<file path="src/rtl/alu_srcb_sequencer.sv">
// Control sequencer for the ALU source-B select. It accepts 9-bit instructions over a
// valid/ready handshake, then runs an EXEC -> WB cycle pair for each operation. Increment and
// decrement can be repeated in hardware.
module alu_srcb_sequencer #(
  parameter int unsigned REP_W = 3
) (
  input  logic       CLK,
  input  logic       reset_n,
  input  logic       instr_valid,
  input  logic [8:0] instr_in,
  output logic       instr_ready,
  input  logic       hold,
  output logic [1:0] Sel_SrcB,
  output logic [7:0] immd_out,
  output logic       alu_en,
  output logic       reg_we,
  output logic       busy,
  output logic       done
);

  typedef enum logic [1:0] {StIdle, StExec, StWb} state_e;

  state_e           state_q;
  logic [REP_W-1:0] cnt_q;
  logic             nop_q;

  logic [2:0]       opcode;
  logic [1:0]       dec_sel;
  logic             dec_load_sel;
  logic             dec_load_imm;
  logic             dec_nop;
  logic [REP_W-1:0] dec_cnt;

  assign opcode = instr_in[8:6];

  // Decode the incoming instruction. Opcodes 110/111 fall through to NOP.
  always_comb begin
    dec_sel      = 2'b00;
    dec_load_sel = 1'b0;
    dec_load_imm = 1'b0;
    dec_nop      = 1'b0;
    dec_cnt      = '0;
    case (opcode)
      3'b000: begin
        dec_sel      = 2'b00;
        dec_load_sel = 1'b1;
      end
      3'b001: begin
        dec_sel      = 2'b01;
        dec_load_sel = 1'b1;
      end
      3'b010: begin
        dec_sel      = 2'b10;
        dec_load_sel = 1'b1;
      end
      3'b011: begin
        dec_sel      = 2'b11;
        dec_load_sel = 1'b1;
        dec_load_imm = 1'b1;
      end
      3'b100: begin
        dec_sel      = 2'b00;
        dec_load_sel = 1'b1;
        dec_cnt      = instr_in[REP_W-1:0];
      end
      3'b101: begin
        dec_sel      = 2'b01;
        dec_load_sel = 1'b1;
        dec_cnt      = instr_in[REP_W-1:0];
      end
      default: dec_nop = 1'b1;
    endcase
  end

  // Sequencer FSM with all outputs registered. hold freezes everything outside IDLE.
  always_ff @(posedge CLK or negedge reset_n) begin
    if (!reset_n) begin
      state_q     <= StIdle;
      cnt_q       <= '0;
      nop_q       <= 1'b0;
      instr_ready <= 1'b1;
      Sel_SrcB    <= 2'b00;
      immd_out    <= 8'h00;
      alu_en      <= 1'b0;
      reg_we      <= 1'b0;
      busy        <= 1'b0;
      done        <= 1'b0;
    end else begin
      case (state_q)
        StIdle: begin
          if (instr_valid && instr_ready) begin
            // NOP leaves the selects untouched; they only change on a real operation.
            if (dec_load_sel) Sel_SrcB <= dec_sel;
            if (dec_load_imm) immd_out <= {{2{instr_in[5]}}, instr_in[5:0]};
            cnt_q       <= dec_cnt;
            nop_q       <= dec_nop;
            alu_en      <= !dec_nop;
            instr_ready <= 1'b0;
            busy        <= 1'b1;
            state_q     <= StExec;
          end
        end
        StExec: begin
          if (!hold) begin
            alu_en  <= 1'b0;
            reg_we  <= !nop_q;
            done    <= (cnt_q == '0);
            state_q <= StWb;
          end
        end
        StWb: begin
          if (!hold) begin
            reg_we <= 1'b0;
            done   <= 1'b0;
            if (cnt_q == '0) begin
              instr_ready <= 1'b1;
              busy        <= 1'b0;
              state_q     <= StIdle;
            end else begin
              cnt_q   <= cnt_q - 1'b1;
              alu_en  <= !nop_q;
              state_q <= StExec;
            end
          end
        end
        default: state_q <= StIdle;
      endcase
    end
  end

endmodule

</file>
<file path="config.mk">
export PLATFORM = ihp-sg13g2
export DESIGN_NAME = alu_srcb_sequencer
export DESIGN_NICKNAME = d
export VERILOG_FILES = /design/src/rtl/alu_srcb_sequencer.sv
export SDC_FILE = /design/constraint.sdc
export NUM_CORES = 1
export LEC_CHECK = 0
export ABC_AREA = 1
export BUFFER_PORTS_ARGS = -buffer_cell sg13g2_buf_2
export CAP_MARGIN = 40
export CORE_AREA = 22 22 85 88
export CTS_BUF_LIST = sg13g2_buf_4 sg13g2_buf_8
export DETAILED_ROUTE_END_ITERATION = 16
export DIE_AREA = 0 0 107 110
export PLACE_DENSITY = 0.71
export SETUP_SLACK_MARGIN = 0.5
export SLEW_MARGIN = 20
export SYNTH_ARGS = -nofsm -noshare
export SYNTH_HDL_FRONTEND = slang
export SYNTH_SLANG_ARGS = --single-unit
</file>
<file path="constraint.sdc">
create_clock -name CLK -period 1.15 [get_ports CLK]
set_clock_uncertainty 0.2 [all_clocks]
set_input_delay 0.23 -clock CLK [delete_from_list [all_inputs] [get_ports CLK]]
set_output_delay 0.23 -clock CLK [all_outputs]
set_load 0.01 [all_outputs]
</file>
==> results of run 1 <==
==> worst max path at each step <==
stage           startpoint     endpoint  slack [ns]  cells after the start
6_report        state_q[1]  immd_out[4]        0.10                      6
5_1_grt         state_q[1]  immd_out[4]        0.03                      6
4_1_cts         state_q[1]  immd_out[1]        0.09                      6
3_5_place_dp   instr_valid  immd_out[1]        0.01                      6
3_3_place_gp   instr_valid  immd_out[3]        0.08                      6
2_1_floorplan   state_q[0]  immd_out[0]        0.15                      6
==> synthesized netlist by cell type, types with 2 or more instances <==
library cell  instances
dfrbpq_1             19
nor2_1                4
nand2_1              43
inv_1                17
nand3_1               5
xnor2_1               2
o21ai_1              13
nand2b_1              2
a21oi_1               3
nor2_2                2
buf_1                 2
==> metal layers <==
| metal | GRT usage | vias to the layer above |
|---|---|---|
| Metal1 | - | 504 |
| Metal2 | 0.120 | 390 |
| Metal3 | 0.0659 | 9 |
| Metal4 | 0 | 0 |
| Metal5 | 0 | - |
==> what timing repair did <==
item                       CTS  global route
setup endpoints to repair   47            39
setup buffers               21             7
gates resized for setup     14            17
pin swaps                    6             8
gates cloned                 0             0
==> where the power goes <==
part / switching (mW) / internal, mW
registers: 0.119 / 1.31
clock network: 0.144 / 0.162
logic: 0.610 / 0.633
total: 0.873 / 2.11
==> flip-flops by register name, summed over array words and instances (netlist names), 2 cells and up <==
name,count
immd_out,6
cnt_q,3
Sel_SrcB,2
state_q,2
==> worst min-delay path: stages <==
cell and delay (ns):
buf_2 0.06, inv_1 0.03, o21ai_1 0.05
==> cell usage in the layout, fill, tap and decap left out, types with 2 or more instances in the layout <==
cell,Yosys,layout
a21oi_1,3,2
o21ai_1,13,13
nand2_2,1,7
inv_1,17,13
inv_2,1,5
dfrbpq_1,19,14
nor2_2,2,5
buf_8,0,8
xnor2_1,2,2
buf_2,0,26
nand2_1,43,37
buf_4,1,7
buf_1,2,23
dfrbpq_2,0,5
nand3_1,5,5
==> kinds of logic after synthesis <==
family / count (synthesis)
and+or+nand+nor: 59
buffers and inverters: 21
DFF: 19
AOI/OAI and AO/OA: 16
xor gates and xnor gates: 2
muxes: 1
==> cell type report <==
| cell class | count | area share |
|---|---|---|
| clock buffers | 5 | 0.0296 |
| clock inverters | 1 | 0.00222 |
| inverters | 18 | 0.0459 |
| multi-input cells | 78 | 0.285 |
| flip-flops and latches | 19 | 0.384 |
| repair buffers | 59 | 0.253 |
==> stage by stage <==
stage | util | std cells | cell area [um^2] | setup slack, ns | total power [mW]
floorplan | - | 118 | 1740 | 0.151 | 1.94
global placement | 0.491 | 146 | 1980 | 0.0753 | 2.23
detailed placement | 0.491 | 146 | 1980 | 0.0148 | 2.25
CTS | 0.572 | 173 | 2310 | 0.0936 | 2.80
global route | 0.606 | 180 | 2450 | 0.0268 | 3.18
finish | 0.606 | 180 | 2450 | 0.104 | 2.98
==> impl_metrics.ini, run 1 <==
[yosys]
avgSynthCellArea_um2 = 14.5
synthXorXnorAreaFrac = 0.0170
syn_inst = 118
ys_ff_latch = 19
synth-simple-area-share = 0.268
synth_ff_type = dfrbpq_1
synthMuxAreaShare = 0.0106
synthTopCellsByArea = dfrbpq_1 (54%), nand2_1 (18%), o21ai_1 (6.9%), inv_1 (5.4%), nand3_1 (2.7%)
synth_top_area_share = 0.544
yosysWarningCount = 1
yosysTopAreaCell = dfrbpq_1
ys_seq_area_frac = 0.544
synth_area_um2 = 1710
synth_comb_area_leader = simple AND/OR/NAND/NOR gates
synthDistinctLibCells = 17
syn_nets = 131
synth_compound_area_frac = 0.0848

[placed_design]
port_buffers = 27
dp_hpwl_um = 2520
gp_congestion = 0.504

[floorplanning]
floorplan.initialDensity = 0.423
die_area_um2 = 11800
ios = 28
rows = 17
dieHeight_um = 110
tapCellCount = 0
core_area_um2 = 4040
die_x_um = 107

[timing]
period_minus_slack_ns = 1.05
period_share = 0.910
worstMarginPinSlew_ns = 0.140
drv_fanout = 0
rsz0062_at_grt = true
finalSetupTns_ns = 0
maxSlewViolCount = 0
setup_violations = 0
timing.fmax_ghz = 0.956
relSlewSlack = 0.944
whs_ns = 0.0178
report.final.hold_viol_count = 0

[clocking]
path_clk_slew_ns = 0.04
clk_path_buf_depth = 2
htree_levels = 2
root_buffer = buf_4
cts_tree = done
clock-sinks = 19
clock_latency_ns = 0.19
cts_made_buffers = 5
hold_buffers = 0

[power]
p_leak_nw = 114
powerDensity_nw_per_um2 = 1220
irDropWorstVdd_mv = 6.63

[drt]
drtIter0Drc = 58
wirelength_um = 3750
top_layer_used = Metal4
wl_metal2_um = 2330
detail-route-antenna-nets = 0
wl_per_cell_um = 20.8
vias = 903
vias_per_cell = 5.02
drc = 0
drt_pass1_iterations = 4
wl_metal4_um = 25
wl_metal3_um = 1390

[worst_setup_path]
crit_required_ns = 1.00
crit_arrival_ns = 0.90
crit_type = flop to flop
path_cells = nor2_2 -> inv_2 -> nor2_2 -> nand3b_1 -> buf_2 -> o21ai_1
timing.rr.start = state_q[1]
slowest_stage = dfrbpq_2
critical_path.top_delay_family = simple AND/OR/NAND/NOR gates
r2r-end = immd_out[4]
cp_max_fo = 4
r2r_cells = 6
critPathCaptureType = flop
r2r_slack_ns = 0.10
slowest_delay_ns = 0.21
critical_path_buf_inv_count = 2
crit_path_start_kind = flop
cp_common_cell = nor2_2

[layout]
syn_to_final_growth_pct = 43.2
seqCellArea_um2 = 940
multi_input_area_um2 = 699
final_nets = 194
fillers = 228
diodes = 0
drive_gt1_frac = 0.372

[global_route]
grt_usage = 0.0449
antenna_found_initial = 0
grt_pass1_wl_um = 5610
grt_pass1_vias = 891
grt_overflow = 0
grt_max_degree = 9

[status]
status = completed

[hold_path]
hold_path_end = immd_out[3]
hold_path.class = input pin to flop
min_from = instr_in[3]
holdPathStages = 3

[job]
drv_cap = 0
No activity file was read; power rests on OpenSTA's default activity.
==> run 2, diff against run 1 <==
--- a/config.mk
+++ b/config.mk
@@ -5,7 +5,6 @@
 export SDC_FILE = /design/constraint.sdc
 export NUM_CORES = 1
 export LEC_CHECK = 0
-export ABC_AREA = 1
 export BUFFER_PORTS_ARGS = -buffer_cell sg13g2_buf_2
 export CAP_MARGIN = 40
 export CORE_AREA = 22 22 85 88
==> impl_metrics.ini, run 2 <==
[global_route]
grt_max_degree = 9
grt_usage = 0.0436
antenna_found_initial = 0
grt_pass1_wl_um = 5390
grt_pass1_vias = 866
grt_overflow = 0

[layout]
reg.largest.list = immd_out x6, cnt_q x3
syn_to_final_growth_pct = 48.0
final_cell_mix = buf_2 (29), buf_1 (28), o21ai_1 (11), dfrbpq_1 (10), buf_8 (10)
regMostFlops = immd_out
largest_reg_flops = 6
final_nets = 178
layout_commonest_cell = buf_2
fillers = 209
drive_gt1_frac = 0.422
finish.utilization = 0.623
diodes = 0

[drt]
wl_per_cell_um = 22.6
drtIter0Drc = 52
drt_pass1_iterations = 4
detail-route-antenna-nets = 0
vias_per_cell = 5.47
drc = 0
vias = 908
wirelength_um = 3760

[worst_setup_path]
critical_path_buf_inv_count = 0
path_cells = nor2_2 -> and2_2 -> and4_2 -> mux2_1
slowest_delay_ns = 0.24
timing.rr.start = state_q[1]
crit_path_start_kind = flop
critical_path.top_delay_family = simple AND/OR/NAND/NOR gates
critPathCaptureType = flop
r2r-end = immd_out[5]
r2r_cells = 4
crit_type = flop to flop
crit_required_ns = 1.02
slowest_stage = and4_2
crit_arrival_ns = 1.00
cp_max_fo = 6
r2r_slack_ns = 0.02

[hold_path]
hold_path_end = cnt_q[2]
holdPathStages = 3
min_from = instr_in[2]
hold_path.class = input pin to flop

[yosys]
syn_inst = 95
ys_ff_latch = 19
avgSynthCellArea_um2 = 17.9
synth_top_area_share = 0.548
synth_ff_type = dfrbpq_1
yosys-top-cells-count = dfrbpq_1 (19), o21ai_1 (11), mux2_1 (8)
yosysWarningCount = 1
synth_area_um2 = 1700
synthDistinctLibCells = 26
yosysTopAreaCell = dfrbpq_1
synthTopCellsByArea = dfrbpq_1 (55%), mux2_1 (8.5%), o21ai_1 (5.9%), a21oi_1 (3.2%), nor2b_1 (3.2%)
yosysMostFrequentCell = dfrbpq_1
ys_seq_area_frac = 0.548
syn_nets = 108

[clocking]
htree_levels = 2
path_clk_slew_ns = 0.04
clock_latency_ns = 0.18
cts_made_buffers = 5
hold_buffers = 0
root_buffer = buf_4
clk_path_buf_depth = 2
cts_tree = done
clock-sinks = 19

[timing]
relSlewSlack = 0.936
drv_fanout = 0
period_minus_slack_ns = 1.13
report.final.hold_viol_count = 0
worstMarginPinSlew_ns = 0.160
postLayoutSetupSlackWorst_ns = 0.0152
setup_violations = 0
period_share = 0.987
maxSlewViolCount = 0
rsz0062_at_grt = true
timing.fmax_ghz = 0.881

[floorplanning]
core_area_um2 = 4040
floorplan.initialDensity = 0.421
tapCellCount = 0
dieHeight_um = 110
die_x_um = 107
ios = 28
rows = 17
die_area_um2 = 11800

[placed_design]
dp_hpwl_um = 2710
port_buffers = 27
gp_congestion = 0.466
pre_cts_ws_ns = -0.123

[power]
powerDensity_nw_per_um2 = 1090
irDropWorstVdd_mv = 7.60
p_leak_nw = 116

[status]
status = completed

[job]
drv_cap = 0
-- run 2: report_power, final --
part           internal [mW]  total (mW)  switching, mW
Clock                  0.168       0.318          0.151
Combinational          0.606        1.03          0.422
Sequential              1.28        1.40          0.116
Total                   2.06        2.75          0.690
-- run 2: worst register-to-register path, delay by kind of cell, from the launching register on --
| kind | cells | stage delay [ns] |
|---|---|---|
| mux | 1 | 0.19 |
| simple gates | 3 | 0.43 |
| flops | 1 | 0.20 |
-- run 2: worst max path at each step --
stage / start / to / slack, ns / cells past startpoint
finish: state_q[1] / immd_out[5] / 0.02 / 4
global route: state_q[1] / immd_out[4] / -0.02 / 4
CTS: state_q[1] / immd_out[5] / 0.05 / 4
detailed placement: instr_valid / immd_out[4] / -0.12 / 5
global placement: instr_valid / immd_out[1] / -0.10 / 5
floorplan: instr_valid / immd_out[0] / -0.02 / 5
-- run 2: metal layers --
layer,wire (um),up-vias,track usage,part of all wire
Metal1,-,483,-,-
Metal5,0,-,0,0
Metal2,2490,408,0.132,0.66
Metal4,61,0,0,0.016
Metal3,1200,17,0.0516,0.32
-- run 2: final cells by class --
type | instances | area, um^2 | share of cell area
Timing Repair Buffer | 68 | 717 | 0.285
Clock buffer | 5 | 72.6 | 0.0288
Clock inverter | 3 | 16.3 | 0.00649
Multi-Input combinational cell | 64 | 724 | 0.288
Inverter | 7 | 39.9 | 0.0159
Sequential cell | 19 | 947 | 0.376
-- run 2: logic make-up (layout without fill, tap and decap cells) --
group / Yosys count / count (layout) / synth area share
muxes: 8 / 8 / 0.0854
and+or+nand+nor: 32 / 32 / 0.174
DFF: 19 / 19 / 0.548
AOI/OAI and AO/OA: 24 / 24 / 0.139
buffers and inverters: 12 / 83 / 0.0544
-- run 2: repair_timing --
item / CTS / global route
pin swaps: 6 / 13
setup buffers: 12 / 10
setup endpoints to repair: 42 / 34
gates resized for setup: 14 / 19
-- run 2: per-stage QoR --
step	std cells	hold WS, ns	area, um^2	power [mW]	TNS [ns]
floorplan	95	0.0740	1760	1.78	-0.114
global placement	136	0.0778	2060	2.05	-0.661
detailed placement	136	0.0798	2060	2.07	-0.772
CTS	156	0.0155	2300	2.53	0
global route	166	0.0213	2520	2.88	-0.0408
finish	166	0.0314	2520	2.75	0
==> run 3, diff against run 2 <==
--- a/config.mk
+++ b/config.mk
@@ -7,11 +7,11 @@
 export LEC_CHECK = 0
 export BUFFER_PORTS_ARGS = -buffer_cell sg13g2_buf_2
 export CAP_MARGIN = 40
-export CORE_AREA = 22 22 85 88
+export CORE_MARGIN = 22
+export CORE_UTILIZATION = 30
 export CTS_BUF_LIST = sg13g2_buf_4 sg13g2_buf_8
 export DETAILED_ROUTE_END_ITERATION = 16
-export DIE_AREA = 0 0 107 110
-export PLACE_DENSITY = 0.71
+export PLACE_DENSITY = 0.53
 export SETUP_SLACK_MARGIN = 0.5
 export SLEW_MARGIN = 20
 export SYNTH_ARGS = -nofsm -noshare
==> impl_metrics.ini, run 3 (same netlist as run 2, synthesis figures left out) <==
[status]
status = completed

[drt]
vias_per_cell = 5.50
wl_metal3_um = 1350
wl_metal2_um = 2350
drt_pass1_iterations = 4
drc = 0
vias = 897
drtIter0Drc = 47
wl_metal4_um = 179
wl_per_cell_um = 23.8
detail-route-antenna-nets = 0
wirelength_um = 3870

[timing]
period_share = 0.968
rsz0062_at_grt = true
relSlewSlack = 0.929
maxSlewViolCount = 0
drv_fanout = 0
setup_violations = 0
report.final.hold_viol_count = 0
postLayoutSetupSlackWorst_ns = 0.0365
worstMarginPinSlew_ns = 0.177
period_minus_slack_ns = 1.11
finalSetupTns_ns = 0
whs_ns = 0.0268
timing.fmax_ghz = 0.898

[worst_setup_path]
path_cells = nor2_2 -> and2_2 -> and4_2 -> mux2_1
critical_path.top_delay_family = simple AND/OR/NAND/NOR gates
slowest_stage = and4_2
cp_max_fo = 6
crit_path_start_kind = flop
critical_path_buf_inv_count = 0
slowest_delay_ns = 0.23
crit_type = flop to flop
crit_required_ns = 1.02
critPathCaptureType = flop
crit_arrival_ns = 0.98

[layout]
multi_input_area_um2 = 744
fillers = 335
drive_gt1_frac = 0.466
final_cell_mix = buf_2 (29), buf_1 (25), o21ai_1 (11), dfrbpq_2 (11), buf_8 (11)
seqCellArea_um2 = 951
diodes = 0
reg.largest.list = immd_out x6, cnt_q x3
final_nets = 176
syn_to_final_growth_pct = 49.2
layout_commonest_cell = buf_2
regMostFlops = immd_out
largest_reg_flops = 6

[placed_design]
port_buffers = 27
dp_hpwl_um = 2800
pre_cts_ws_ns = -0.125
gp_congestion = 0.486

[job]
drv_cap = 0

[global_route]
grt_pass1_wl_um = 5880
grt_usage = 0.0392
metal3_usage = 0.0513
metal2_usage = 0.114
busiest_layer = Metal2
grt_pass1_vias = 902
use_metal4 = 0
antenna_found_initial = 0
grt_overflow = 0
grt_max_degree = 9

[floorplanning]
tapCellCount = 0
die_area_um2 = 14200
core_area_um2 = 5380
die_x_um = 119
ios = 28
floorplan.initialDensity = 0.316
rows = 19
dieHeight_um = 119

[power]
irDropWorstVdd_mv = 6.69
p_leak_nw = 194
powerDensity_nw_per_um2 = 1080

[hold_path]
hold_path.class = input pin to flop

[clocking]
htree_levels = 2
clk_path_buf_depth = 2
clock_latency_ns = 0.19
path_clk_slew_ns = 0.04
clock-sinks = 19
cts_made_buffers = 5
cts_tree = done
root_buffer = buf_4
==> run 3: cell count changes in the layout (fill, tap and decap cells not counted) <==
cell,before,now
nor4_1,1,0
inv_1,9,8
nor2b_1,3,2
nand2b_2,1,2
dfrbpq_1,10,8
nand2b_1,2,1
dfrbpq_2,9,11
buf_1,28,25
nor4_2,0,1
buf_8,10,11
nor2b_2,4,5
==> run 3: per-stage QoR <==
| stage | instance area, um^2 | cells | total power, mW | util |
|---|---|---|---|---|
| after floorplan | 1760 | 95 | 1.78 | - |
| after global placement | 2060 | 135 | 2.08 | 0.384 |
| after detailed placement | 2060 | 135 | 2.08 | 0.384 |
| after CTS | 2440 | 160 | 2.65 | 0.454 |
| after global routing | 2540 | 163 | 2.88 | 0.472 |
| final | 2540 | 163 | 2.74 | 0.472 |
==> run 3: final timing paths <==
path	slack (ns)	startpoint	cells past startpoint	end
max	0.04	instr_ready	4	immd_out[5]
min	0.03	instr_in[2]	3	cnt_q[2]
max reg2reg	0.04	instr_ready	4	immd_out[5]
min reg2reg	0.09	Sel_SrcB[1]	2	Sel_SrcB[1]
max in group asynchronous	0.54	reset_n	2	immd_out[0]
min in group asynchronous	0.09	reset_n	1	state_q[1]
==> run 3: cell type report <==
type | count | share of cell area
inverters | 7 | 0.0157
clock inverters | 2 | 0.00429
multi-input cells | 64 | 0.293
repair buffers | 66 | 0.283
flip-flops and latches | 19 | 0.375
clock buffers | 5 | 0.0286
==> run 3: worst register-to-register path, stage by stage (launching register included) <==
cell	delay, ns
dfrbpq_2	0.19
nor2_2	0.07
and2_2	0.11
and4_2	0.23
mux2_1	0.19
==> run 3: what timing repair did <==
item,4_1_cts,5_1_grt
setup buffers,18,3
resized for setup,25,13
hold buffers,0,0
cloned,0,0
pin swaps,6,4
setup endpoints to repair,49,36
==> run 3: power breakdown <==
part           internal (mW)  switching [mW]  total [mW]
Combinational          0.600           0.412        1.01
Clock                  0.165           0.154       0.320
Sequential              1.29           0.117        1.41
==> run 3: metal layers <==
layer,up-vias,part of all wire
Metal1,483,-
Metal4,0,0.046
Metal3,17,0.35
Metal2,397,0.61
Metal5,-,0
